[src/rtl/led_pwm_driver.sv]
// ---------------------------------------------------------------------------
// led_pwm_driver
// Frame-based PWM dimmer and blinker for a bank of active-high LEDs.
// A prescaler divides the clock into PWM steps; 16 steps form one frame.
// The LED pattern and the duty value are captured at each frame boundary,
// so changes made mid-frame never glitch the frame being displayed.
//
// Parameters
//   PRESCALE        clock cycles per PWM step (1..65535)
//   N_LEDS          number of physical LED outputs (fixed at 10)
// Ports
//   i_CLK           system clock, rising edge
//   i_RESET_n       synchronous active-low reset
//   i_Data          LED pattern, bits [N_LEDS-1:0] used
//   i_Ctrl_Data     control write data: [3:0] DUTY, [4] BLINK_EN, [7:5] RATE
//   i_Ctrl_Write_EN control write strobe, active high
//   o_Ctrl_Data     control register readback, [15:8] read as zero
//   o_LED           registered LED drive, active high
//   o_Frame_Tick    one-cycle pulse after each frame boundary
// ---------------------------------------------------------------------------
module led_pwm_driver #(
    parameter int unsigned PRESCALE = 50,
    parameter int unsigned N_LEDS   = 10
) (
    input  logic              i_CLK,
    input  logic              i_RESET_n,
    input  logic [15:0]       i_Data,
    input  logic [15:0]       i_Ctrl_Data,
    input  logic              i_Ctrl_Write_EN,
    output logic [15:0]       o_Ctrl_Data,
    output logic [N_LEDS-1:0] o_LED,
    output logic              o_Frame_Tick
);

    localparam int unsigned PRESC_W = 16;
    localparam int unsigned STEP_W  = 4;
    localparam int unsigned DUTY_W  = 4;
    localparam int unsigned CTRL_W  = 8;
    localparam int unsigned FCNT_W  = 10;
    localparam int unsigned THR_W   = FCNT_W + 1;

    localparam logic [CTRL_W-1:0]  CTRL_RST   = 8'h0F;
    localparam logic [DUTY_W-1:0]  DUTY_RST   = 4'hF;
    localparam logic [PRESC_W-1:0] PRESC_LAST = PRESC_W'(PRESCALE - 1);
    localparam logic [STEP_W-1:0]  STEP_LAST  = 4'hF;

    // State registers
    logic [CTRL_W-1:0]  ctrl_q,   ctrl_d;
    logic [PRESC_W-1:0] presc_q,  presc_d;
    logic [STEP_W-1:0]  step_q,   step_d;
    logic [N_LEDS-1:0]  shadow_q, shadow_d;
    logic [DUTY_W-1:0]  aduty_q,  aduty_d;
    logic [FCNT_W-1:0]  fcnt_q,   fcnt_d;
    logic               blink_q,  blink_d;
    logic [N_LEDS-1:0]  led_q,    led_d;
    logic               tick_q,   tick_d;

    // Decoded control fields and timing strobes
    logic [DUTY_W-1:0]  ctrl_duty;
    logic               ctrl_blink_en;
    logic [2:0]         ctrl_rate;
    logic               step_adv;
    logic               frame_bnd;
    logic [THR_W-1:0]   blink_thr;

    // Upper data bits carry nothing for this block
    logic unused_bits;
    assign unused_bits = ^{i_Data[15:N_LEDS], i_Ctrl_Data[15:CTRL_W]};

    assign ctrl_duty     = ctrl_q[3:0];
    assign ctrl_blink_en = ctrl_q[4];
    assign ctrl_rate     = ctrl_q[7:5];

    assign step_adv  = (presc_q == PRESC_LAST);
    assign frame_bnd = step_adv && (step_q == STEP_LAST);

    // Blink toggles once the frame counter reaches 2^(RATE+3)-1; an extra bit
    // keeps RATE=7 (threshold 1023) exact before narrowing the compare.
    assign blink_thr = (THR_W'(1) << (THR_W'(ctrl_rate) + THR_W'(3))) - THR_W'(1);

    // Next-state and output logic
    always_comb begin
        ctrl_d   = ctrl_q;
        presc_d  = presc_q + PRESC_W'(1);
        step_d   = step_q;
        shadow_d = shadow_q;
        aduty_d  = aduty_q;
        fcnt_d   = fcnt_q;
        blink_d  = blink_q;
        tick_d   = frame_bnd;
        // LED-on uses the current step/phase, so the pins lag by one cycle
        led_d    = ((step_q <= aduty_q) && !blink_q) ? shadow_q : '0;

        if (step_adv) begin
            presc_d = '0;
            step_d  = step_q + STEP_W'(1);
        end

        // Frame boundary: capture pattern and duty, advance the blink timer
        if (frame_bnd) begin
            shadow_d = i_Data[N_LEDS-1:0];
            aduty_d  = ctrl_duty;
            if (ctrl_blink_en) begin
                if ({1'b0, fcnt_q} == blink_thr) begin
                    blink_d = !blink_q;
                    fcnt_d  = '0;
                end else begin
                    fcnt_d  = fcnt_q + FCNT_W'(1);
                end
            end
        end

        // Control write; disabling blink wins over a coincident frame update
        if (i_Ctrl_Write_EN) begin
            ctrl_d = i_Ctrl_Data[CTRL_W-1:0];
            if (!i_Ctrl_Data[4]) begin
                fcnt_d  = '0;
                blink_d = 1'b0;
            end
        end
    end

    // State register with synchronous reset
    always_ff @(posedge i_CLK) begin
        if (!i_RESET_n) begin
            ctrl_q   <= CTRL_RST;
            presc_q  <= '0;
            step_q   <= '0;
            shadow_q <= '0;
            aduty_q  <= DUTY_RST;
            fcnt_q   <= '0;
            blink_q  <= 1'b0;
            led_q    <= '0;
            tick_q   <= 1'b0;
        end else begin
            ctrl_q   <= ctrl_d;
            presc_q  <= presc_d;
            step_q   <= step_d;
            shadow_q <= shadow_d;
            aduty_q  <= aduty_d;
            fcnt_q   <= fcnt_d;
            blink_q  <= blink_d;
            led_q    <= led_d;
            tick_q   <= tick_d;
        end
    end

    assign o_Ctrl_Data  = {(16 - CTRL_W)'(0), ctrl_q};
    assign o_LED        = led_q;
    assign o_Frame_Tick = tick_q;

endmodule

[config.mk]
export PLATFORM = ihp-sg13g2
export DESIGN_NAME = led_pwm_driver
export DESIGN_NICKNAME = d
export VERILOG_FILES = /design/src/rtl/led_pwm_driver.sv
export SDC_FILE = /design/constraint.sdc
export NUM_CORES = 1
export LEC_CHECK = 0
export ABC_AREA = 1
export BUFFER_PORTS_ARGS = -buffer_cell sg13g2_buf_1
export CAP_MARGIN = 20
export CORE_ASPECT_RATIO = 1.2
export CORE_UTILIZATION = 43
export DETAILED_ROUTE_END_ITERATION = 10
export GPL_TIMING_DRIVEN = 0
export PLACE_DENSITY = 0.66
export SKIP_CTS_REPAIR_TIMING = 1
export SYNTH_ARGS = -nofsm -noshare
export SYNTH_HDL_FRONTEND = slang
export SYNTH_SLANG_ARGS = --single-unit
[constraint.sdc]
create_clock -name i_CLK -period 3.5 [get_ports i_CLK]
set_clock_uncertainty 0.05 [all_clocks]
set_input_delay 0.7 -clock i_CLK [delete_from_list [all_inputs] [get_ports i_CLK]]
set_output_delay 0.7 -clock i_CLK [all_outputs]
set_load 0.05 [all_outputs]
# Yosys cells after proc, flatten, opt, wreduce, memory -nomap -nowiden
# Index checks and enable logic that the tools add are counted.
# W data, S select, Z words.
dict set report totals {
  mem_bits_ro 0
  output_inout_bits 27
  regBits 64
  n_memories 0
  ramBits 0
  wordCells 35
  latchBits 0
  input_bits 35
}
dict set report classes {
  n_mux 10
  bitwise_logic 1
  shifts 1
  n_reduce_logical 5
  n_mul 0
  n_eq_ne 3
  n_addsub 5
  div_mod_pow 0
  n_lt_le_gt_ge 1
}
# op count
set ops {}
lappend ops {{$mux W10} 5}
lappend ops {{$add A16 B1 Y16 const B} 1}
lappend ops {{$eq A16 B6 Y1 const B} 1}
lappend ops {{$eq A10 B11 Y1} 1}
lappend ops {{$shl A1 B4 Y11 const A} 1}
lappend ops {{$sub A11 B2 Y11 const B} 1}
lappend ops {{$add A10 B1 Y10 const B} 1}
lappend ops {{$mux W1} 5}
lappend ops {{$add A3 B2 Y4 const B} 1}
lappend ops {{$add A4 B1 Y4 const B} 1}
lappend ops {{$eq A4 B4 Y1 const B} 1}
lappend ops {{$le A4 B4 Y1} 1}
lappend ops {{$logic_and A1 B1 Y1} 2}
lappend ops {{$reduce_and A2 Y1} 1}
lappend ops {{$reduce_or A2 Y1} 1}
lappend ops {{$logic_not A1 Y1} 1}
lappend ops {{$not A1 Y1} 1}

# Logic depth before layout (Yosys ltp)
dict set report logic_depth {
  word_depth 9
  depth_mapped 11
}

# Worst setup path before layout
# No wires, ideal clock.
dict set report synth_path {
  path_type {input-to-reg}
  start {input i_Ctrl_Write_EN}
  end {register fcnt_q[4]}
  required_ns 3.320
  cell_stages 8
  slack_ns 1.917
  setup_ns 0.130
  t_arrival_ns 1.403
  n_path_buf 1
  cell_sequence {buf_1 > inv_1 > nor2_1 > inv_1 > nand2_1 > a21oi_1 > inv_1 > nor3_1}
}
dict set report synth_between {
  elab_chain_len 1
}
# item line_no
set synth_rtl {}
lappend synth_rtl {{start, declared} 29} ;# input logic i_Ctrl_Write_EN,
lappend synth_rtl {{$mux W10} 114} ;# if (i_Ctrl_Write_EN) begin
lappend synth_rtl {{end signal, assigned} 141} ;# fcnt_q <= fcnt_d;
lappend synth_rtl {{end, declared} 53} ;# logic [FCNT_W-1:0] fcnt_q, fcnt_d;
# No other way between the ends.
# A chain may end at the register's enable or synchronous reset.

==> impl_table.tex <==
\begin{tabular}{lr}
\hline
Metric & Value \\
\hline
\multicolumn{2}{l}{\textbf{Worst setup path}} \\
\quad Maximum fanout encountered on the critical timing path & 8 \\
\quad Chain of cells forming the critical path & buf\_1, inv\_1, buf\_1, buf\_1, nor2\_1, buf\_1, buf\_1, nand2\_1, o21ai\_1 \\
\quad Most Frequent Cell on Critical Path & sg13g2\_buf\_1 \\
\quad Slowest Stage Delay on Critical Path & 0.25 ns \\
\quad Arrival time reported for the critical path endpoint & 1.95 ns \\
\quad Category of the worst setup path capture point & flop \\
\quad Slowest stage cell on the critical path & sg13g2\_nor2\_1 \\
\quad Depth of the most critical reg-to-reg path & 12 \\
\quad Critical R2R Launch & presc\_q[2] \\
\quad Critical path startpoint category & input port \\
\quad Setup slack, reg-to-reg & 1.75 ns \\
\quad Data required time of the worst path & 3.65 ns \\
\quad Terminus of the critical flop-to-flop path & shadow\_q[4] \\
\quad Kind of critical path & input port to flop \\
\multicolumn{2}{l}{\textbf{Clock tree}} \\
\quad H-tree depth reported by CTS & 4 \\
\quad CTS tree & done \\
\quad Total clock sinks & 64 \\
\quad Root buffer selected by CTS & sg13g2\_buf\_4 \\
\quad Clock Path Buffers & 2 \\
\quad CTS Buf Count & 17 \\
\quad Worst-path clk slew & 0.03 ns \\
\quad Later-pin clock latency in the skew report & 0.33 ns \\
\multicolumn{2}{l}{\textbf{Floorplan}} \\
\quad Std-Cell Rows & 32 \\
\quad I/O pin count & 62 \\
\quad Die area & 0.0216 mm² \\
\quad Height of the chip & 158 µm \\
\quad Tap Count & 0 \\
\quad Die X-Extent & 137 µm \\
\quad Starting utilization of the core area & 43.8\% \\
\quad Core Footprint & 0.0123 mm² \\
\multicolumn{2}{l}{\textbf{Cells and area}} \\
\quad Sequential cell area & 0.00314 mm² \\
\quad Total inserted antenna cells & 0 \\
\quad Final std cell area, no fill & 0.00662 mm² \\
\quad Number of filler instances in the final layout & 718 \\
\quad Net count, final & 511 \\
\quad Fraction of final layout cells with drive strength greater than 1 & 6.12\% \\
\quad Area used by multi-input combinational logic & 0.00184 mm² \\
\quad Synth-to-Final Area Change & 22.6\% \\
\quad Finished Layout Cells & 474 \\
\multicolumn{2}{l}{\textbf{Power}} \\
\quad Part of the power in registers & 62.3\% \\
\quad Sw Pwr & 248 µW \\
\quad Net Sw Frac & 15.6\% \\
\quad Fraction of power consumed by the clock network & 33.8\% \\
\quad Leakage & 0.377 µW \\
\quad Internal power consumption & 1350 µW \\
\quad Power per standard cell area & 241 mW/mm² \\
\quad Post-route total power & 1590 µW \\
\quad Maximum resistive drop on vdd & 2180 µV \\
\quad Comb pwr share & 4.0\% \\
\multicolumn{2}{l}{\textbf{Detailed routing}} \\
\quad Via density per instance & 4.97 \\
\quad DRT iter0 DRCs & 95 \\
\quad Wire length per cell after detailed routing & 18.3 µm \\
\quad Total wire length after detailed routing & 8650 µm \\
\quad Remaining number of nets flagged by the antenna check after routing & 0 \\
\quad Number of optimization iterations in the first detailed-route pass & 4 \\
\quad Remaining DRCs & 0 \\
\quad Number of vias after detailed routing & 2354 \\
\multicolumn{2}{l}{\textbf{Synthesis}} \\
\quad Average cell area after synthesis & 15.7 µm² \\
\quad Netlist area before placement & 0.00540 mm² \\
\quad Post-synthesis sequential area ratio & 58.1\% \\
\quad Number of library cell types mapped by synthesis & 25 \\
\quad Number of warnings printed during yosys synthesis & 1 \\
\quad Primary flip-flop cell chosen by synthesis mapping & sg13g2\_dfrbpq\_1 \\
\quad Gate Count Post-Synth & 343 \\
\quad Register bit total from synthesis & 64 \\
\multicolumn{2}{l}{\textbf{Status}} \\
\quad Violations in the final reports & fanout limit \\
\quad Outcome & finished with violations \\
\multicolumn{2}{l}{\textbf{Place}} \\
\quad Placed wire-length estimate & 6880 µm \\
\quad Number of port buffers & 38 \\
\quad Cell area after placement & 0.00622 mm² \\
\quad Dpl cells & 457 \\
\quad Pre-CTS setup slack & 1.34 ns \\
\quad Weighted congestion at the end of routability-driven global placement & 0.471 \\
\multicolumn{2}{l}{\textbf{Timing}} \\
\quad Final setup margin & 1.70 ns \\
\quad Max-fanout violation count & 1 \\
\quad Final setup TNS & 0 ns \\
\quad Worst slew margin & 89.8\% \\
\quad RSZ-0062 raised after global routing & false \\
\quad Hold violation total from the final report & 0 \\
\quad Transition time at the pin with the least slew margin & 0.255 ns \\
\quad Fin. max-slew vios & 0 \\
\quad Portion of the clock cycle consumed by the worst path in the final layout & 51.4\% \\
\quad Post-route minimum period & 1.80 ns \\
\quad Upper clock frequency limit & 555 MHz \\
\quad Setup violations, final & 0 \\
\multicolumn{2}{l}{\textbf{Worst hold path}} \\
\quad Hold path start & shadow\_q[2] \\
\quad Hold path cells & 2 \\
\quad Capture endpoint of the worst hold path & o\_LED[2] \\
\quad Hold crit path type & flop to flop \\
\multicolumn{2}{l}{\textbf{Global route}} \\
\quad Total track usage & 6.03\% \\
\quad Overall overflow remaining after global route & 0 \\
\quad Global-route wire length before repair & 14400 µm \\
\quad Pin count of the biggest net entering global routing & 17 \\
\quad Via count of the first global-routing pass & 2434 \\
\quad Number of antenna violations at the first check in global routing & 0 \\
\multicolumn{2}{l}{\textbf{Job}} \\
\quad Max-Cap Viols & 0 \\
\hline
\end{tabular}
-- cell type report --
type,count,share of cell area (%)
sequential,64,47.4
clock buffer,17,5.92
tie,72,7.90
buffer,14,1.65
timing repair buffer,44,4.83
inverter,55,4.53
multi-input combinational,208,27.8
-- cells in the mapped netlist (2+ instances only) --
cell / number / area, µm²
sg13g2_nand2_1: 33 / 240
sg13g2_inv_1: 55 / 299
sg13g2_o21ai_1: 25 / 227
sg13g2_a22oi_1: 7 / 75.9
sg13g2_nor3_2: 5 / 81.6
sg13g2_xnor2_1: 3 / 43.5
sg13g2_nand3_1: 11 / 99.8
sg13g2_nor3_1: 23 / 209
sg13g2_nor4_1: 3 / 32.7
sg13g2_a21oi_1: 21 / 191
sg13g2_dfrbpq_1: 64 / 3140
sg13g2_nand2_2: 3 / 32.7
sg13g2_nor2b_1: 3 / 27.2
sg13g2_nand4_1: 6 / 65.3
sg13g2_and2_1: 2 / 18.1
sg13g2_buf_1: 13 / 94.3
sg13g2_nor2_1: 56 / 406
sg13g2_nand2b_1: 3 / 27.2
-- metrics by stage --
step	utilization, %	hold WS [ns]
3_5_place_dp	50.6	0.214
6_report	53.7	0.218
5_1_grt	53.7	0.229
2_1_floorplan	-	0.206
4_1_cts	53.7	0.222
3_3_place_gp	50.2	0.209
-- worst max-delay path by stage --
stage / from / endpoint / slack (ns) / cells past startpoint
floorplan: i_Ctrl_Write_EN / fcnt_q[4] / 1.92 / 8
global placement: i_RESET_n / shadow_q[7] / 1.48 / 7
detailed placement: i_RESET_n / shadow_q[7] / 1.34 / 9
CTS: i_RESET_n / shadow_q[9] / 1.68 / 9
global route: i_RESET_n / shadow_q[9] / 1.49 / 9
finish: i_RESET_n / shadow_q[9] / 1.70 / 9
-- kinds of logic (layout without fill, tap and decap cells) --
group	Yosys count	in the layout	synth area share [%]
compound gates	53	53	9.14
flops	64	64	58.1
other cells	2	72	0.269
buf+inv	69	130	7.57
simple gates	152	152	24.1
xor+xnor	3	3	0.807
-- worst max-delay path: cells and delay by family --
kind	cells	cell delay, ns
AOI/OAI and AO/OA	1	0.05
and+or+nand+nor	2	0.34
buffers and inverters	6	0.86
-- state kept, by name, indices dropped and copies added (netlist names) --
register      cells
blink_q           1
o_Frame_Tick      1
aduty_q           4
presc_q          16
o_LED            10
step_q            4
ctrl_q            8
fcnt_q           10
shadow_q         10
-- cell usage in the layout (no fill, tap or decap), drive strengths merged --
| cell type | n |
|---|---|
| buf | 75 |
| dfrbpq | 64 |
| tiehi | 64 |
| nor2 | 56 |
| inv | 55 |
| nand2 | 36 |
| nor3 | 28 |
| o21ai | 25 |
| a21oi | 21 |
| nand3 | 11 |
| tielo | 8 |
| a22oi | 7 |
| nand4 | 6 |
| nand2b | 4 |
| nor4 | 4 |
| nor2b | 4 |
| xnor2 | 3 |
| and2 | 2 |
| and3 | 1 |
-- power by group through the flow --
stage          logic, µW  clock network (µW)  registers (µW)
2_1_floorplan       35.7                   0            1010
3_3_place_gp        60.4                   0            1000
3_5_place_dp        62.4                   0            1000
4_1_cts             62.5                 551             993
5_1_grt             71.1                 584             993
6_report            63.3                 538             993
-- metal layers --
metal | vias to the layer above | GRT usage [%] | routed length, µm
Metal5 | - | 0 | 0
Metal1 | 1347 | - | -
Metal4 | 0 | 0 | 104
Metal2 | 987 | 17.3 | 5270
Metal3 | 20 | 8.23 | 3280
No activity file was read; power rests on OpenSTA's default activity.
